==> src/rtl/multicycle_ctrl_fsm_pkg.sv <==
// Shared encodings for the multicycle MIPS control slice: ALU codes, opcodes,
// R-type function codes and the controller state assignment.
package multicycle_ctrl_fsm_pkg;

   typedef enum logic [3:0] {
      ST_FETCH  = 4'd0,
      ST_DECODE = 4'd1,
      ST_MEMADR = 4'd2,
      ST_MEMRD  = 4'd3,
      ST_MEMWB  = 4'd4,
      ST_MEMWR  = 4'd5,
      ST_RTEX   = 4'd6,
      ST_RTWB   = 4'd7,
      ST_BEQEX  = 4'd8,
      ST_ADDIEX = 4'd9,
      ST_ADDIWB = 4'd10,
      ST_JEX    = 4'd11
   } state_t;

   localparam logic [3:0] ALU_AND = 4'b0000;
   localparam logic [3:0] ALU_OR  = 4'b0001;
   localparam logic [3:0] ALU_ADD = 4'b0010;
   localparam logic [3:0] ALU_SUB = 4'b0110;
   localparam logic [3:0] ALU_SLT = 4'b0111;
   localparam logic [3:0] ALU_NOR = 4'b1100;

   localparam logic [5:0] OP_RTYPE = 6'h00;
   localparam logic [5:0] OP_J     = 6'h02;
   localparam logic [5:0] OP_BEQ   = 6'h04;
   localparam logic [5:0] OP_ADDI  = 6'h08;
   localparam logic [5:0] OP_LW    = 6'h23;
   localparam logic [5:0] OP_SW    = 6'h2B;

   localparam logic [5:0] FUNCT_ADD = 6'h20;
   localparam logic [5:0] FUNCT_SUB = 6'h22;
   localparam logic [5:0] FUNCT_AND = 6'h24;
   localparam logic [5:0] FUNCT_OR  = 6'h25;
   localparam logic [5:0] FUNCT_NOR = 6'h27;
   localparam logic [5:0] FUNCT_SLT = 6'h2A;

   // Non-R-type opcodes the controller knows how to sequence.
   function automatic logic op_supported(input logic [5:0] op);
      return (op == OP_LW) || (op == OP_SW) || (op == OP_BEQ) ||
             (op == OP_ADDI) || (op == OP_J);
   endfunction

endpackage

==> src/rtl/multicycle_ctrl_fsm_alu_decoder.sv <==
// R-type function field to ALU operation; funct_valid flags the supported subset.
module multicycle_ctrl_fsm_alu_decoder
   import multicycle_ctrl_fsm_pkg::*;
(
   input  logic [5:0] funct,
   output logic [3:0] alu_control,
   output logic       funct_valid
);

   always_comb begin
      alu_control = ALU_ADD;
      funct_valid = 1'b1;
      case (funct)
         FUNCT_ADD: alu_control = ALU_ADD;
         FUNCT_SUB: alu_control = ALU_SUB;
         FUNCT_AND: alu_control = ALU_AND;
         FUNCT_OR:  alu_control = ALU_OR;
         FUNCT_NOR: alu_control = ALU_NOR;
         FUNCT_SLT: alu_control = ALU_SLT;
         default:   funct_valid = 1'b0;
      endcase
   end

endmodule

==> src/rtl/multicycle_ctrl_fsm.sv <==
// Multicycle MIPS controller: sequences lw/sw/R-type/beq/addi/j over 3-5 cycles
// with Moore outputs driving the shared-ALU datapath.
module multicycle_ctrl_fsm
   import multicycle_ctrl_fsm_pkg::*;
(
   input  logic       clk,
   input  logic       reset,
   input  logic [5:0] opcode,
   input  logic [5:0] funct,
   input  logic       zero,
   output logic [3:0] alu_control,
   output logic       alu_src_a,
   output logic [1:0] alu_src_b,
   output logic [1:0] pc_src,
   output logic       pc_en,
   output logic       iord,
   output logic       ir_write,
   output logic       mem_write,
   output logic       reg_write,
   output logic       reg_dst,
   output logic       mem_to_reg,
   output logic       instr_done,
   output logic       illegal_op,
   output logic [3:0] state
);

   state_t     state_q;
   state_t     state_d;
   logic [3:0] rt_alu;
   logic       funct_valid;
   logic       op_legal;
   logic       pc_write;
   logic       branch;

   multicycle_ctrl_fsm_alu_decoder u_alu_decoder (
      .funct       (funct),
      .alu_control (rt_alu),
      .funct_valid (funct_valid)
   );

   assign op_legal = (opcode == OP_RTYPE) ? funct_valid : op_supported(opcode);
   assign state    = state_q;

   always_ff @(posedge clk) begin
      if (reset) state_q <= ST_FETCH;
      else       state_q <= state_d;
   end

   always_comb begin
      state_d = ST_FETCH;
      case (state_q)
         ST_FETCH:  state_d = ST_DECODE;
         ST_DECODE: begin
            if (!op_legal)                                  state_d = ST_FETCH;
            else if (opcode == OP_LW || opcode == OP_SW)    state_d = ST_MEMADR;
            else if (opcode == OP_RTYPE)                    state_d = ST_RTEX;
            else if (opcode == OP_BEQ)                      state_d = ST_BEQEX;
            else if (opcode == OP_ADDI)                     state_d = ST_ADDIEX;
            else                                            state_d = ST_JEX;
         end
         ST_MEMADR: state_d = (opcode == OP_LW) ? ST_MEMRD : ST_MEMWR;
         ST_MEMRD:  state_d = ST_MEMWB;
         ST_RTEX:   state_d = ST_RTWB;
         ST_ADDIEX: state_d = ST_ADDIWB;
         default:   state_d = ST_FETCH;
      endcase
   end

   always_comb begin
      alu_control = ALU_ADD;
      alu_src_a   = 1'b0;
      alu_src_b   = 2'b00;
      pc_src      = 2'b00;
      iord        = 1'b0;
      ir_write    = 1'b0;
      mem_write   = 1'b0;
      reg_write   = 1'b0;
      reg_dst     = 1'b0;
      mem_to_reg  = 1'b0;
      instr_done  = 1'b0;
      illegal_op  = 1'b0;
      pc_write    = 1'b0;
      branch      = 1'b0;
      case (state_q)
         ST_FETCH: begin
            ir_write  = 1'b1;
            alu_src_b = 2'b01;
            pc_write  = 1'b1;
         end
         // Branch target is precomputed here so BEQEX can redirect from ALUOut.
         ST_DECODE: begin
            alu_src_b  = 2'b11;
            illegal_op = !op_legal;
         end
         ST_MEMADR: begin
            alu_src_a = 1'b1;
            alu_src_b = 2'b10;
         end
         ST_MEMRD:  iord = 1'b1;
         ST_MEMWB: begin
            mem_to_reg = 1'b1;
            reg_write  = 1'b1;
            instr_done = 1'b1;
         end
         ST_MEMWR: begin
            iord       = 1'b1;
            mem_write  = 1'b1;
            instr_done = 1'b1;
         end
         ST_RTEX: begin
            alu_src_a   = 1'b1;
            alu_control = rt_alu;
         end
         ST_RTWB: begin
            reg_dst    = 1'b1;
            reg_write  = 1'b1;
            instr_done = 1'b1;
         end
         ST_BEQEX: begin
            alu_src_a   = 1'b1;
            alu_control = ALU_SUB;
            pc_src      = 2'b01;
            branch      = 1'b1;
            instr_done  = 1'b1;
         end
         ST_ADDIEX: begin
            alu_src_a = 1'b1;
            alu_src_b = 2'b10;
         end
         ST_ADDIWB: begin
            reg_write  = 1'b1;
            instr_done = 1'b1;
         end
         ST_JEX: begin
            pc_src     = 2'b10;
            pc_write   = 1'b1;
            instr_done = 1'b1;
         end
         default: ;
      endcase
      pc_en = pc_write | (branch & zero);
      // Reset must suppress strobes in the cycle it is seen, before the state register clears.
      if (reset) begin
         pc_en      = 1'b0;
         ir_write   = 1'b0;
         mem_write  = 1'b0;
         reg_write  = 1'b0;
         instr_done = 1'b0;
         illegal_op = 1'b0;
      end
   end

endmodule
==> config.mk <==
export PLATFORM = asap7
export DESIGN_NAME = multicycle_ctrl_fsm
export DESIGN_NICKNAME = d
export VERILOG_FILES = /design/src/rtl/multicycle_ctrl_fsm_pkg.sv /design/src/rtl/multicycle_ctrl_fsm_alu_decoder.sv /design/src/rtl/multicycle_ctrl_fsm.sv
export SDC_FILE = /design/constraint.sdc
export NUM_CORES = 1
export LEC_CHECK = 0
export BUFFER_PORTS_ARGS = -buffer_cell BUFx2_ASAP7_75t_R
export CORE_UTILIZATION = 50
export CORNER = BC
export DETAILED_ROUTE_END_ITERATION = 16
export GPL_TIMING_DRIVEN = 0
export PLACE_DENSITY = 0.83
export SETUP_SLACK_MARGIN = 10.0
export SLEW_MARGIN = 10
export SYNTH_ARGS = -nofsm -noshare
export SYNTH_HDL_FRONTEND = slang
export SYNTH_SLANG_ARGS = --single-unit
==> constraint.sdc <==
# times in ps, capacitances in fF
create_clock -name clk -period 480 [get_ports clk]
set_input_delay 24 -clock clk [delete_from_list [all_inputs] [get_ports clk]]
set_output_delay 24 -clock clk [all_outputs]
set_load 5 [all_outputs]
==> asap7_excerpts/config.mk <==
# Excerpt of asap7/config.mk
# The design's config.mk overrides what is set with ?=.
export DONT_USE_CELLS          = *x1p*_ASAP7* *xp*_ASAP7*
export DONT_USE_CELLS          += SDF* ICG*
export IO_PLACER_H             ?= M4
export IO_PLACER_V             ?= M5
export MIN_ROUTING_LAYER       ?= M2
export MIN_CLK_ROUTING_LAYER   ?= M4
export MAX_ROUTING_LAYER       ?= M7
==> asap7_excerpts/tech.lef <==
# Excerpt of asap7/lef/asap7_tech_1x_201209.lef
LAYER M2
  TYPE ROUTING ;
  DIRECTION HORIZONTAL ;
  WIDTH 0.018 ;
  PITCH 0.045 0.036 ;
END M2
LAYER M3
  TYPE ROUTING ;
  DIRECTION VERTICAL ;
  PITCH 0.036 ;
  WIDTH 0.018 ;
END M3
LAYER M4
  TYPE ROUTING ;
  DIRECTION HORIZONTAL ;
  PITCH 0.048 ;
  WIDTH 0.024 ;
END M4
LAYER M5
  TYPE ROUTING ;
  DIRECTION VERTICAL ;
  PITCH 0.048 ;
  WIDTH 0.024 ;
END M5
LAYER M6
  TYPE ROUTING ;
  DIRECTION HORIZONTAL ;
  PITCH 0.064 ;
  WIDTH 0.032 ;
END M6
LAYER M7
  TYPE ROUTING ;
  DIRECTION VERTICAL ;
  PITCH 0.064 ;
  WIDTH 0.032 ;
  TYPE ROUTING ;
  DIRECTION VERTICAL ;
END M7
# Excerpt of asap7/lef/asap7sc7p5t_28_R_1x_220121a.lef
SITE asap7sc7p5t
  CLASS CORE ;
  SIZE 0.054 BY 0.270 ;
END asap7sc7p5t
==> asap7_excerpts/setRC.tcl <==
# Excerpt of asap7/setRC.tcl
# kohm/um and fF/um, for estimates until the routed wires are extracted.
set_layer_rc -layer M2 -resistance 4.62311E-02 -capacitance 1.84542E-01
set_layer_rc -layer M3 -resistance 3.63251E-02 -capacitance 1.53955E-01
set_layer_rc -layer M4 -resistance 2.03083E-02 -capacitance 1.89434E-01
set_layer_rc -layer M5 -resistance 1.93005E-02 -capacitance 1.71593E-01
set_layer_rc -layer M6 -resistance 1.18619E-02 -capacitance 1.76146E-01
set_layer_rc -layer M7 -resistance 1.25311E-02 -capacitance 1.47030E-01
set_wire_rc -signal -resistance 3.23151E-02 -capacitance 1.73323E-01
set_wire_rc -clock -resistance 5.13971E-02 -capacitance 1.44549E-01
==> asap7_excerpts/cells.lib <==
/* Parts of the Liberty data used for synthesis and timing (excerpt, values as in the source).
   Cells: for some kinds of gate, the type with the most total area after synthesis of the first
   run. It also covers part of the worst setup path after layout of the first run. Some of that
   path's arcs have their delay table, with only the index points near the path's slews and loads.
   Of an arc's conditions, only those that set its delay on the path are kept. Further tables are
   examples, with their first few index points only. Units and nominal conditions, the same in each
   file, are given once. Everything else is left out. */
/* asap7/lib/NLDM/asap7sc7p5t_AO_RVT_FF_nldm_211120.lib.gz */
library (asap7sc7p5t_AO_RVT_FF_nldm_211120) {
  delay_model : table_lookup;
  capacitive_load_unit (1,ff);
  leakage_power_unit : "1pW";
  time_unit : "1ps";
  voltage_unit : "1V";
  nom_temperature : 0;
  nom_voltage : 0.77;
  operating_conditions (PVT_0P77V_0C) {
    process : 1;
    temperature : 0;
    voltage : 0.77;
  }
  cell (AO21x1_ASAP7_75t_R) {
    area : 0.08748;
    leakage_power () {
      value : 82.0151;
    }
    pin (Y) {
      direction : output;
      function : "(A1 * A2) + (B)";
    }
    pin (A1) {
      direction : input;
      capacitance : 0.620008;
      rise_capacitance : 0.620008;
      fall_capacitance : 0.611597;
    }
    pin (A2) {
      direction : input;
      capacitance : 0.634173;
      rise_capacitance : 0.634173;
      fall_capacitance : 0.634001;
    }
    pin (B) {
      direction : input;
      capacitance : 0.634463;
      rise_capacitance : 0.626818;
      fall_capacitance : 0.634463;
    }
  }
}
/* asap7/lib/NLDM/asap7sc7p5t_INVBUF_RVT_FF_nldm_220122.lib.gz */
library (asap7sc7p5t_INVBUF_RVT_FF_nldm_211120) {
  lu_table_template (delay_template_7x7_x1) {
    variable_1 : input_net_transition;
    variable_2 : total_output_net_capacitance;
  }
  cell (INVx1_ASAP7_75t_R) {
    area : 0.04374;
    leakage_power () {
      value : 32.6162;
    }
    pin (Y) {
      direction : output;
      function : "!A";
    }
    pin (A) {
      direction : input;
      capacitance : 0.683716;
      rise_capacitance : 0.683678;
      fall_capacitance : 0.683716;
    }
  }
  cell (INVx3_ASAP7_75t_R) {
    area : 0.0729;
    pin (Y) {
      direction : output;
      function : "!A";
      timing () {
        related_pin : "A";
        timing_sense : negative_unate;
        timing_type : combinational;
        cell_fall (delay_template_7x7_x1) {
          index_1 ("10, 20, 40");
          index_2 ("1.44, 2.88, 5.76, 11.52");
          values ( \
            "4.88319, 6.47355, 8.99894, 13.435", \
            "6.05869, 8.23703, 11.5694, 16.7122", \
            "7.5174, 10.3766, 14.8628, 21.7159" \
          );
        }
      }
    }
    pin (A) {
      direction : input;
      capacitance : 1.95945;
      rise_capacitance : 1.95867;
      fall_capacitance : 1.95945;
    }
  }
}
/* asap7/lib/NLDM/asap7sc7p5t_OA_RVT_FF_nldm_211120.lib.gz */
library (asap7sc7p5t_OA_RVT_FF_nldm_211120) {
  lu_table_template (delay_template_7x7_x1) {
    variable_1 : input_net_transition;
    variable_2 : total_output_net_capacitance;
  }
  cell (OA211x2_ASAP7_75t_R) {
    area : 0.11664;
    leakage_power () {
      value : 109.87;
    }
    pin (Y) {
      direction : output;
      function : "(A1 * B * C) + (A2 * B * C)";
      timing () {
        related_pin : "C";
        timing_sense : positive_unate;
        timing_type : combinational;
        when : "(A1 * A2 * B)";
        cell_fall (delay_template_7x7_x1) {
          index_1 ("10, 20");
          index_2 ("1.44, 2.88, 5.76");
          values ( \
            "28.6706, 31.5883, 36.2155", \
            "31.9513, 34.8739, 39.486" \
          );
        }
      }
    }
    pin (A1) {
      direction : input;
      capacitance : 0.541166;
      rise_capacitance : 0.536639;
      fall_capacitance : 0.541166;
    }
    pin (A2) {
      direction : input;
      capacitance : 0.570419;
      rise_capacitance : 0.570067;
      fall_capacitance : 0.570419;
    }
    pin (B) {
      direction : input;
      capacitance : 0.437017;
      rise_capacitance : 0.437017;
      fall_capacitance : 0.430291;
    }
    pin (C) {
      direction : input;
      capacitance : 0.447261;
      rise_capacitance : 0.447261;
      fall_capacitance : 0.439142;
    }
  }
}
/* asap7/lib/NLDM/asap7sc7p5t_SIMPLE_RVT_FF_nldm_211120.lib.gz */
library (asap7sc7p5t_SIMPLE_RVT_FF_nldm_250407) {
  lu_table_template (delay_template_7x7) {
    variable_1 : input_net_transition;
    variable_2 : total_output_net_capacitance;
  }
  power_lut_template (power_template_7x7) {
    variable_1 : input_transition_time;
    variable_2 : total_output_net_capacitance;
  }
  cell (AND2x4_ASAP7_75t_R) {
    area : 0.1458;
    pin (Y) {
      direction : output;
      function : "(A * B)";
      timing () {
        related_pin : "B";
        timing_sense : positive_unate;
        timing_type : combinational;
        cell_fall (delay_template_7x7) {
          index_1 ("10, 20, 40");
          index_2 ("2.88, 5.76");
          values ( \
            "15.0591, 17.2763", \
            "18.1853, 20.4022", \
            "22.8465, 25.1844" \
          );
        }
      }
    }
    pin (A) {
      direction : input;
      capacitance : 1.12829;
      rise_capacitance : 1.12829;
      fall_capacitance : 1.10568;
    }
    pin (B) {
      direction : input;
      capacitance : 1.0873;
      rise_capacitance : 1.08537;
      fall_capacitance : 1.0873;
    }
  }
  cell (AND3x1_ASAP7_75t_R) {
    area : 0.08748;
    cell_leakage_power : 64.4823;
    leakage_power () {
      value : 64.4823;
    }
    pin (Y) {
      direction : output;
      function : "(A * B * C)";
      internal_power () {
        related_pin : "C";
        rise_power (power_template_7x7) {
          index_1 ("5, 10");
          index_2 ("0.72, 1.44");
          values ( \
            "0.362125, 0.371959", \
            "0.351447, 0.361175" \
          );
        }
      }
    }
    pin (A) {
      direction : input;
      capacitance : 0.653322;
      rise_capacitance : 0.652422;
      fall_capacitance : 0.653322;
    }
    pin (B) {
      direction : input;
      capacitance : 0.612447;
      rise_capacitance : 0.612447;
      fall_capacitance : 0.601276;
    }
    pin (C) {
      direction : input;
      capacitance : 0.645417;
      rise_capacitance : 0.645417;
      fall_capacitance : 0.633478;
    }
  }
  cell (OR2x2_ASAP7_75t_R) {
    area : 0.08748;
    pin (Y) {
      direction : output;
      function : "(A) + (B)";
      timing () {
        related_pin : "B";
        timing_sense : positive_unate;
        timing_type : combinational;
        cell_fall (delay_template_7x7) {
          index_1 ("5, 10");
          index_2 ("1.44, 2.88, 5.76");
          values ( \
            "16.225, 18.6723, 22.7741", \
            "17.7157, 20.1673, 24.2669" \
          );
        }
      }
    }
    pin (A) {
      direction : input;
      capacitance : 0.574119;
      rise_capacitance : 0.561511;
      fall_capacitance : 0.574119;
    }
    pin (B) {
      direction : input;
      capacitance : 0.572042;
      rise_capacitance : 0.572042;
      fall_capacitance : 0.571471;
    }
  }
}
/* asap7/lib/NLDM/asap7sc7p5t_SEQ_RVT_FF_nldm_220123.lib */
library (asap7sc7p5t_SEQ_RVT_FF_nldm_220123) {
  cell (DFFHQNx1_ASAP7_75t_R) {
    area : 0.2916;
    leakage_power () {
      value : 150.698;
    }
    pin (QN) {
      direction : output;
      function : "IQN";
    }
    pin (CLK) {
      direction : input;
      capacitance : 0.52201;
      rise_capacitance : 0.517449;
      fall_capacitance : 0.52201;
    }
    pin (D) {
      direction : input;
      capacitance : 0.62135;
      rise_capacitance : 0.62135;
      fall_capacitance : 0.619256;
    }
    ff (IQN,IQNN) {
      clocked_on : "CLK";
      next_state : "!D";
    }
  }
}
# Yosys cells after proc, flatten, opt, wreduce, memory -nomap -nowiden
# Cells that the tools add are included.
# totals
reg_bits,4
latch_bits,0
ram_bits,0
romBits,0
input_bits,15
output_inout_bits,22
elab_cells,69
mem_count,0
# op_classes
n_addsub,0
mul,0
n_div,0
order_cmp,0
n_eq_ne,22
n_shift,0
n_mux,30
n_bitwise,2
reduce_logical,14
# op_table
operator,count
"equality test 6 bit, second input constant",8
one-hot mux 4 bit (6 select lines),1
one-hot mux 4 bit (5 select lines),1
2-to-1 mux 1 bit,19
"equality test 4 x 3 -> 1 bit, second input constant",4
"equality test 4 bit, second input constant",4
2-to-1 mux 4 bit,3
OR reduction 6 bit,2
"equality test 4 x 2 -> 1 bit, second input constant",2
one-hot mux 4 bit (2 select lines),1
"equality test 6 x 2 -> 1 bit, second input constant",1
"equality test 6 x 3 -> 1 bit, second input constant",1
"equality test 6 x 4 -> 1 bit, second input constant",1
zero test 6 bit,1
one-hot mux 2 bit (3 select lines),1
OR reduction 2 bit,3
"equality test 4 x 1 -> 1 bit, second input constant",1
zero test 4 bit,1
logical OR 1 bit,4
2-to-1 mux 2 bit,2
one-hot mux 2 bit (2 select lines),1
OR reduction 4 bit,1
2-to-1 mux 3 bit,1
OR reduction 3 bit,1
other kinds (3),3

# Depth between registers and ports, before layout
# Gate-level depths: netlist of the first run.
# depth
word_depth,9
mapped_depth,6
mapped_depth_nobuf,5

# Modules after synthesis
# Synthesis of the first run repeated with hierarchy kept, for this count alone.
# unflattened
hier_cells,107
hier_area_um2,10.643
# modules_own_cells
module,n_inst,cells_per_inst,area_per_inst_um2,seq_area_each_um2
multicycle_ctrl_fsm,1,90,9.112,1.166
multicycle_ctrl_fsm_alu_decoder,1,17,1.531,0.000

# Least setup slack after synthesis of the first run
# No wires, ideal clock.
# synth_timing
kind,reg-to-output
startpoint,"register state_q[2], in the netlist state[2]"
endpoint,output port alu_control[2]
arrival_time_ps,152.8
t_required_ps,456.0
setup_slack_ps,303.2
stages_incl_launch_ff,6
path_buffers,0
cell_sequence,DFFHQNx1 > INVx3 > AND2x4 > AND5x2 > OA211x2 > OR2x2
# synth_via
elab_chain_cells,2
word_cells_on_any_way,3
classes_between,eq/ne (2); mux (1)
# synth_rtl
item,line_no,rtl
start: declaration,multicycle_ctrl_fsm.sv:27,state_t state_q;
start signal: assignment,multicycle_ctrl_fsm.sv:46,else state_q <= state_d;
equality test 4 bit or equality test 4 x 3 -> 1 bit (tied branches),multicycle_ctrl_fsm.sv:84,case (state_q)
one-hot mux 4 bit (2 select lines) (*),multicycle_ctrl_fsm.sv:84,
end: declaration,multicycle_ctrl_fsm.sv:11,"output logic [3:0] alu_control,"
# Every way passes the cells marked *; elsewhere a longest branch is shown, timed or not.

# Worst setup path after layout of the first run
# Same ends and word-level chain as after synthesis.

# The excerpt's cells in the synthesized netlist of the first run
# synth_cells_by_type
cell,count,area_um2
AND3x1,19,1.662
DFFHQNx1,4,1.166
AO21x1,10,0.875
OA211x2,5,0.583
INVx1,12,0.525
OR2x2,4,0.350
AND2x4,2,0.292
INVx3,1,0.073
other types (21),45,4.986
total,102,10.512

# Cell delays on the worst setup path of the routed design of the first run
# Extracted parasitics: loads include the wires, and delays are computed at the effective capacitance, not at the whole load.
# layout_launch
kind,reg-to-output
launch_clk_at_ps,24.8
# layout_arcs
cell,pins,edges,wire_delay_in_ps,in_slew_ps,fanout,load_cap_fF,arc_delay_ps
DFFHQNx1,CLK->QN,rise->rise,0.0,7.0,3,4.14,47.1
INVx3,A->Y,rise->fall,0.2,33.9,6,5.22,12.8
AND2x4,B->Y,fall->fall,0.3,17.2,4,3.78,17.7
AND5x2,E->Y,fall->fall,0.9,9.4,4,3.03,24.5
OA211x2,C->Y,fall->fall,0.3,12.3,1,0.87,28.3
OR2x2,B->Y,fall->fall,0.1,9.6,1,0.63,16.2
BUFx2,A->Y,fall->fall,0.0,5.9,1,5.17,18.6
# layout_path_end
arrival_time_ps,192.3
t_required_ps,456.0
setup_slack_ps,263.7

==> summary.md, run 1 <==
| Metric | Value |
|---|---|
| Status | finished, final reports clean |
| Final min period | 216 ps |
| Terminating pin of the worst hold path | state[2] |
| Worst reg2reg path depth | 5 |
| Chain of cells forming the critical path | INVx3, AND2x4, AND5x2, OA211x2, OR2x2, BUFx2 |
| Count of vias placed by the detailed router | 1,090 |
| Sequential cell area | 1.17 sq um |
| Maximum frequency from static timing analysis | 4.62 GHz |
| Via-per-instance ratio | 6.34 |
| CP startpoint kind | register |
| Number of diodes | 0 |
| Yosys Warn Count | 1 |
| Initial core utilization | 53.6% |
| Worst skew pair latency | 25 ps |
| Register area share after synthesis | 11.1% |
| Critical path peak fanout | 6 |
| Number of unique standard cell types used by synthesis | 29 |
| Worst hold path stage count | 4 |
| Total area of multi-input combinational cells | 8.02 sq um |
| Required time of the worst setup path | 456 ps |
| Areal power density over the cells | 3660 nW/um^2 |
| Worst R2R Start | state[3] |
| Final period utilization | 45.1% |
| Least-Margin Pin Slew | 35.3 ps |
| Routed WL per cell | 1.44 um |
| Hold buffers post-CTS | 0 |
| Remaining antenna violation count after routing | 0 |
| RSZ-0062 raised after global routing | false |
| Commonest non-fill, non-tap cells in the layout | 40 x BUFx2_ASAP7_75t_R, 19 x AND3x1_ASAP7_75t_R, 12 x INVx1_ASAP7_75t_R |
| Worst VDD drop | 1.67 mV |
| Cell Area, Synth | 10.5 sq um |
| Total DRC errors in the routed layout | 0 |
| Crit-path max cell delay | 47 ps |
| Share of cells above drive strength 1 | 53.6% |
| Final setup TNS | 0 ps |
| Final estimated routing congestion in global placement | 0.501 |
| Largest net degree at the start of global routing | 11 |
| Violation count after the first detailed-routing iteration | 33 |
| Start point of the worst min-delay path | funct[2] |
| Cell with the biggest individual delay on the critical path | DFFHQNx1_ASAP7_75t_R |
| Setup skew after layout | 0.818 ps |
| Die X-Extent | 6.59 um |
| Number of cell rows | 16 |
| Pre-Repair DR Iteration Count | 2 |
| Half-perimeter wire length after detailed placement | 213 um |
| Resize count post-CTS | 0 |
| Slew margin rel. | 89.0% |
| Final wirelength | 248 um |
| Syn Inst Count | 102 |
| Post-CTS setup buffer count | 0 |
| Fill count | 134 |
| Wire length of the first global-routing pass | 421 um |
| Max Cap Viol | 0 |
| Tot Pwr | 52.0 uW |
| Flop and latch count out of synthesis | 4 |
| Number of buffers on the longest clock path | 2 |
| Depth of the CTS H-tree | 1 |
| Number of CTS-inserted buffers | 3 |
| Core utilization of the finished layout | 72.5% |
| Via count of the first global-routing pass | 1,075 |
| Arrival time reported for the critical path endpoint | 192 ps |
| R2R Path End | state[0] |
| Layout net count | 157 |
| Number of setup violations in the final report | 0 |
| Crit. End Element | output port |
| Most common library cell in the layout ignoring fill and taps | BUFx2_ASAP7_75t_R |
| Avg Synthesized Cell Area | 0.103 sq um |
| Crit. Startpoint | state[2] |
| Type of the most critical hold path | input port to register |
| Max-slew violation total from the final report | 0 |
| Sinks on Clock Net | 4 |
| Placeable core region | 19.6 sq um |
| Worst-case register-to-register setup slack | 319 ps |
| Synthesized net count | 117 |
| Die Y | 6.59 um |
| Leak | 0.0101 uW |
| Clock-pin slew of the registers on the worst-case setup and hold paths | 7 ps |
| Number of port buffers | 35 |
| Root cell of the clock tree | BUFx2_ASAP7_75t_R |
| GRT Overall Usage | 7.44% |
| Synthesis-to-layout area growth | 35.2% |
| Number of I/O pins | 37 |
| Largest register FFs | 4 |
| Clock tree from TritonCTS | done |
| Die Footprint | 43.4 sq um |
| Overflow left after global routing | 0 |
| Total count of hold-check failures in the final report | 0 |
| Kind of critical path | register to output port |
## worst max-delay path by stage
stage	endpoint	slack, ps
global route	alu_control[2]	258
finish	alu_control[2]	264
floorplan	alu_control[2]	303
CTS	alu_control[2]	264
global placement	alu_control[2]	293
detailed placement	alu_control[2]	292
## kinds of logic (layout without fill, tap and decap cells)
group           Yosys count  after routing  share of synthesized area [%]
compound gates           25             25                           25.0
xor+xnor                  3              3                           4.58
simple gates             49             49                           46.7
flops                     4              4                           11.1
buf+inv                  21             59                           12.6
## area by class of cell
class,instances,area share [%]
timing repair buffer,35,17.9
sequential,4,8.21
inverter,16,5.64
buffer,5,3.69
multi-input combinational,77,56.4
tap,32,6.56
clock buffer,3,1.54
## cell usage after synthesis
| master | number | area, sq um |
|---|---|---|
| AND5x2_ASAP7_75t_R | 1 | 0.292 |
| INVx4_ASAP7_75t_R | 1 | 0.0875 |
| AND2x4_ASAP7_75t_R | 2 | 0.292 |
| OAI21x1_ASAP7_75t_R | 2 | 0.233 |
| BUFx6f_ASAP7_75t_R | 2 | 0.292 |
| AND4x1_ASAP7_75t_R | 4 | 0.408 |
| INVx1_ASAP7_75t_R | 12 | 0.525 |
| OR3x1_ASAP7_75t_R | 1 | 0.0875 |
| INVx2_ASAP7_75t_R | 2 | 0.117 |
| OA21x2_ASAP7_75t_R | 5 | 0.510 |
| OR5x1_ASAP7_75t_R | 2 | 0.233 |
| BUFx2_ASAP7_75t_R | 2 | 0.146 |
| DFFHQNx1_ASAP7_75t_R | 4 | 1.17 |
| OA211x2_ASAP7_75t_R | 5 | 0.583 |
| XOR2x2_ASAP7_75t_R | 1 | 0.160 |
| NAND2x1_ASAP7_75t_R | 1 | 0.0875 |
| OR2x2_ASAP7_75t_R | 4 | 0.350 |
| OR4x1_ASAP7_75t_R | 3 | 0.306 |
| AO21x2_ASAP7_75t_R | 1 | 0.102 |
| XNOR2x2_ASAP7_75t_R | 2 | 0.321 |
| INVx3_ASAP7_75t_R | 1 | 0.0729 |
| AO21x1_ASAP7_75t_R | 10 | 0.875 |
| AND3x1_ASAP7_75t_R | 19 | 1.66 |
| NOR2x1_ASAP7_75t_R | 3 | 0.262 |
| AO221x1_ASAP7_75t_R | 1 | 0.146 |
| AOI211x1_ASAP7_75t_R | 1 | 0.175 |
| BUFx3_ASAP7_75t_R | 1 | 0.0875 |
| NOR3x1_ASAP7_75t_R | 2 | 0.321 |
| AND2x2_ASAP7_75t_R | 7 | 0.612 |
## stage by stage
| stage | setup slack, ps | area [sq um] | cells | hold WS (ps) |
|---|---|---|---|---|
| floorplan | 303 | 10.5 | 102 | 46.2 |
| global placement | 293 | 14.0 | 169 | 66.4 |
| detailed placement | 292 | 14.0 | 169 | 66.3 |
| CTS | 264 | 14.2 | 172 | 39.8 |
| global route | 258 | 14.2 | 172 | 41.1 |
| finish | 264 | 14.2 | 172 | 40.1 |
## worst max-delay path, delay by kind of cell (launching register included)
kind                   cells  cell delay, ps
flip-flops                 1              47
AND/OR/NAND/NOR            3              58
buffers and inverters      2              31
AO/OA/AOI/OAI              1              28
## layer usage
layer | up-vias | wire (um) | GRT usage [%]
M2 | 558 | 73 | 13.7
M4 | 21 | 30 | 2.18
M7 | - | 0 | 0
M6 | 0 | 0 | 0
M3 | 72 | 126 | 15.8
M5 | 0 | 17 | 4.46
M1 | 439 | - | -
## power breakdown
part / internal [uW] / switching, uW
clock: 8.21 / 4.75
combinational: 11.5 / 13.8
sequential: 13.2 / 0.423
Note: power is estimated with default switching activity, not from simulation.
==> inputs of run 2 (changes only) <==
- CORE_UTILIZATION: 50 -> 43
- PLACE_DENSITY: 0.83 -> 0.76
- clock period: 480 -> 180 ps (I/O delays scaled with it)
==> summary.md, run 2 (synthesis gave the netlist of run 1 again) <==
| Metric | Value |
|---|---|
| Number of I/O pins | 37 |
| Clock tree from TritonCTS | done |
| CP startpoint kind | register |
| Leak | 0.0126 uW |
| Maximum frequency from static timing analysis | 5.52 GHz |
| Root cell of the clock tree | BUFx2_ASAP7_75t_R |
| Number of buffers on the longest clock path | 2 |
| RSZ-0062 raised after global routing | true |
| Largest register FFs | 4 |
| Number of port buffers | 35 |
| Final wirelength | 270 um |
| Number of diodes | 0 |
| Number of setup violations in the final report | 2 |
| Total area of multi-input combinational cells | 8.03 sq um |
| Final setup margin | -1.20 ps |
| Die Footprint | 48.2 sq um |
| Required time of the worst setup path | 171 ps |
| Remaining antenna violation count after routing | 0 |
| Type of the most critical hold path | input port to register |
| Total DRC errors in the routed layout | 0 |
| Count of vias placed by the detailed router | 1,132 |
| Layout net count | 169 |
| Worst-case register-to-register setup slack | 3 ps |
| Worst VDD drop | 5.10 mV |
| Depth of the CTS H-tree | 1 |
| Critical path peak fanout | 5 |
| Cell class contributing the biggest share of worst-path delay | buffers and inverters |
| Final min period | 181 ps |
| Clock-pin slew of the registers on the worst-case setup and hold paths | 8 ps |
| Worst reg2reg path depth | 7 |
| Most common library cell in the layout ignoring fill and taps | BUFx2_ASAP7_75t_R |
| Failing checks | setup timing |
| Start point of the worst min-delay path | funct[2] |
| Via count of the first global-routing pass | 1,057 |
| Crit-path max cell delay | 42 ps |
| Number of CTS-inserted buffers | 3 |
| Areal power density over the cells | 9310 nW/um^2 |
| Sequential cell area | 1.17 sq um |
| Final setup TNS | -1.64 ps |
| Sinks on Clock Net | 4 |
| Routed WL per cell | 1.44 um |
| Worst R2R Start | state[2] |
| Total count of hold-check failures in the final report | 0 |
| R2R Path End | state[1] |
| Status | finished with violations |
| Synthesis-to-layout area growth | 50.9% |
| Die X-Extent | 6.94 um |
| Die Y | 6.94 um |
| GRT Overall Usage | 6.62% |
| Worst skew pair latency | 25 ps |
| Slew margin rel. | 89.2% |
| Arrival time reported for the critical path endpoint | 172 ps |
| Via-per-instance ratio | 6.02 |
| Violation count after the first detailed-routing iteration | 10 |
| Placement Cell Area | 14.1 sq um |
| Overflow left after global routing | 0 |
| Max-slew violation total from the final report | 0 |
| Number of cell rows | 18 |
| Fill count | 141 |
| Final estimated routing congestion in global placement | 0.464 |
| Initial core utilization | 44.0% |
| Final period utilization | 101% |
| Least-Margin Pin Slew | 34.4 ps |
| Setup skew after layout | 1.26 ps |
| Pre-Repair DR Iteration Count | 2 |
| Half-perimeter wire length after detailed placement | 213 um |
| Share of cells above drive strength 1 | 58.6% |
| Max Cap Viol | 0 |
| Wire length of the first global-routing pass | 441 um |
| Placeable core region | 23.9 sq um |
| Chain of cells forming the critical path | BUFx3, BUFx6f, AND3x1, AO21x1, AO21x1, AND2x2, BUFx6f |
| Commonest non-fill, non-tap cells in the layout | 29 x BUFx2_ASAP7_75t_R, 19 x BUFx3_ASAP7_75t_R, 18 x AND3x1_ASAP7_75t_R |
| Terminating pin of the worst hold path | state[2] |
| Worst hold path stage count | 4 |
| Cell with the biggest individual delay on the critical path | DFFHQNx1_ASAP7_75t_R |
| Crit. End Element | output port |
| Buffering stage count on the worst path with inverters included | 3 |
| Post-route cell area | 15.9 sq um |
| Largest net degree at the start of global routing | 11 |
| Kind of critical path | register to output port |
-- run 2: cell count changes in the layout (fill, tap and decap cells not counted) --
cell	previous run	this run
BUFx2_ASAP7_75t_R	40	29
BUFx3_ASAP7_75t_R	1	19
BUFx6f_ASAP7_75t_R	2	7
INVx2_ASAP7_75t_R	2	3
AND3x2_ASAP7_75t_R	0	1
AND3x1_ASAP7_75t_R	19	18
INVx1_ASAP7_75t_R	12	11
-- run 2: repair_timing --
action / CTS / global route
hold endpoints to repair: 0 / 0
pin swaps: 2 / 7
hold buffers: 0 / 0
cloned: 1 / 0
setup endpoints to repair: 9 / 10
setup buffers: 4 / 7
gates resized for setup: 11 / 10
-- run 2: how the worst max path moves through the flow --
stage                   from              to  slack (ps)  cells past startpoint
finish              state[2]       reg_write          -1                      7
global route        state[2]       reg_write          -6                      7
CTS                 state[2]       reg_write         0.5                      7
detailed placement  state[2]  alu_control[2]           7                      6
global placement    state[2]  alu_control[2]           7                      6
floorplan           state[2]  alu_control[2]          18                      5
-- run 2: layout make-up --
cell class                 instances  area share, %
buffer                             5           4.23
clock buffer                       3           1.38
inverter                          16           5.15
multi-input combinational         77           50.6
sequential                         4           7.35
tap                               36           6.62
timing repair buffer              47           24.6
-- run 2: power by group --
part           internal [uW]  switching [uW]
registers               35.3           0.964
logic                   37.2            38.9
clock network           21.9            13.5
-- run 2: through the flow --
step	total power, uW	instances	hold slack [ps]	setup slack (ps)	utilization, %
CTS	142	181	25.1	0.502	63.0
finish	148	188	24.3	-1.20	66.4
floorplan	84.9	102	31.2	18.2	-
global route	153	188	25.4	-5.80	66.4
detailed placement	105	173	51.3	7.14	59.1
global placement	104	173	51.6	7.34	59.1
-- run 2: worst register-to-register path: cells and delay by family, from the launching register on --
family                 cells  stage delay, ps
buffers and inverters      3              47
flip-flops                 1              42
AO/OA/AOI/OAI              4              84
-- run 2: metal layers --
layer / up-vias / wire length [um] / track usage, %
M1: 463 / - / -
M2: 569 / 92 / 14.5
M3: 81 / 135 / 13.7
M4: 19 / 26 / 1.19
M5: 0 / 14 / 2.78
M6: 0 / 0 / 0
M7: - / 0 / 0
==> inputs of run 3 (changes only) <==
- BUFFER_PORTS_ARGS: -buffer_cell BUFx2_ASAP7_75t_R -> -buffer_cell BUFx4_ASAP7_75t_R
==> summary.md, run 3 (synthesis gave the netlist of run 1 again) <==
| Metric | Value |
|---|---|
| Status | finished with violations |
| Failing checks | setup timing |
| Tot Pwr | 158 uW |
| Share of cells above drive strength 1 | 58.7% |
| RSZ-0062 raised after global routing | true |
| Worst hold path stage count | 4 |
| Leak | 0.0140 uW |
| Maximum frequency from static timing analysis | 5.53 GHz |
| Synthesis-to-layout area growth | 61.9% |
| Final wirelength | 280 um |
| Root cell of the clock tree | BUFx2_ASAP7_75t_R |
| Critical path peak fanout | 4 |
| Max-slew violation total from the final report | 0 |
| GRT Overall Usage | 7.15% |
| Final period utilization | 100% |
| Depth of the CTS H-tree | 1 |
| Total count of hold-check failures in the final report | 0 |
| Number of I/O pins | 37 |
| Wire length of the first global-routing pass | 472 um |
| Slew margin rel. | 89.2% |
| Type of the most critical hold path | input port to register |
| Number of buffers on the longest clock path | 2 |
| Sinks on Clock Net | 4 |
| Worst VDD drop | 5.05 mV |
| Number of setup violations in the final report | 3 |
| Die Y | 6.94 um |
| Routed WL per cell | 1.51 um |
| Clock-pin slew of the registers on the worst-case setup and hold paths | 7 ps |
| Number of placed cells counting well taps | 173 |
| Pre-Repair DR Iteration Count | 3 |
| Commonest non-fill, non-tap cells in the layout | 26 x BUFx4_ASAP7_75t_R, 18 x AND3x1_ASAP7_75t_R, 12 x BUFx6f_ASAP7_75t_R |
| Final estimated routing congestion in global placement | 0.468 |
| Required time of the worst setup path | 171 ps |
| Initial core utilization | 44.0% |
| Half-perimeter wire length after detailed placement | 219 um |
| Placeable core region | 23.9 sq um |
| M2 wire length | 101 um |
| Clock tree from TritonCTS | done |
| Fill count | 144 |
| Final setup TNS | -1.74 ps |
| Kind of critical path | register to output port |
| Final min period | 181 ps |
| Arrival time reported for the critical path endpoint | 172 ps |
| Setup skew after layout | 0.809 ps |
| Hold Slack | 25.4 ps |
| Violation count after the first detailed-routing iteration | 35 |
| Count of vias placed by the detailed router | 1,102 |
| Crit. End Element | output port |
| Overflow left after global routing | 0 |
| Remaining antenna violation count after routing | 0 |
| Number of CTS-inserted buffers | 3 |
| Least-Margin Pin Slew | 34.5 ps |
| Final setup margin | -0.731 ps |
| Total DRC errors in the routed layout | 0 |
| Max Cap Viol | 0 |
| Die X-Extent | 6.94 um |
| Largest net degree at the start of global routing | 11 |
| Worst reg2reg path depth | 7 |
| Layout net count | 167 |
| Number of port buffers | 35 |
| Routed length on M4 | 26 um |
| CP startpoint kind | register |
| Most common library cell in the layout ignoring fill and taps | BUFx4_ASAP7_75t_R |
| Largest register FFs | 4 |
| Via count of the first global-routing pass | 1,092 |
| Areal power density over the cells | 9270 nW/um^2 |
| Die Footprint | 48.2 sq um |
| Number of cell rows | 18 |
| M3 wirelength from detailed routing | 141 um |
| Worst skew pair latency | 25 ps |
| Core utilization of the finished layout | 71.2% |
| Via-per-instance ratio | 5.92 |
| Final std cells w/o fill | 186 |
| Number of diodes | 0 |
run 3: cell type report:
cell class	instances	area, sq um	share of cell area (%)
clock buffer	3	0.219	1.29
buffer	5	0.671	3.94
timing repair buffer	45	4.90	28.8
sequential	4	1.17	6.86
multi-input combinational	77	8.19	48.2
tap	36	1.05	6.17
inverter	16	0.816	4.80
run 3: layer usage:
metal | share of wire, % | up-vias | track usage, %
M5 | 3.6 | 0 | 2.52
M3 | 50 | 65 | 15.1
M7 | 0 | - | 0
M6 | 0 | 0 | 0
M1 | - | 459 | -
M2 | 36 | 559 | 15.1
M4 | 9.3 | 19 | 1.96
run 3: stage by stage:
stage	area (sq um)	setup WS (ps)
2_1_floorplan	10.5	18.2
5_1_grt	17.0	-5.14
3_5_place_dp	15.1	4.34
6_report	17.0	-0.731
4_1_cts	16.6	0.456
3_3_place_gp	15.1	4.45
run 3: power by group:
group	total (uW)	switching (uW)	internal (uW)
Clock	35.5	13.6	21.9
Sequential	36.3	0.985	35.3
Combinational	86.0	39.9	46.1
Total	158	54.5	103
run 3: worst max-delay path, cell delays in order, from the launching register on:
cell	delay, ps
DFFHQNx1_ASAP7_75t_R	43
INVx3_ASAP7_75t_R	7
AND2x4_ASAP7_75t_R	15
AND5x2_ASAP7_75t_R	20
OA211x2_ASAP7_75t_R	28
OR2x2_ASAP7_75t_R	17
BUFx6f_ASAP7_75t_R	14
run 3: path summary, 6_finish.rpt:
path / startpoint / to / slack (ps)
setup / recovery: state[2] / alu_control[2] / -0.7
hold / removal: opcode[2] / state[0] / 25
setup reg to reg: state[2] / state[1] / 3
hold reg to reg: state[1] / state[2] / 74
run 3: what timing repair did:
item | 4_1_cts | 5_1_grt
hold buffers | 0 | 0
setup buffers | 8 | 2
resized for setup | 15 | 9
endpoints found under the setup margin | 11 | 11
pin swaps | 2 | 8
endpoints found under the hold margin | 0 | 0
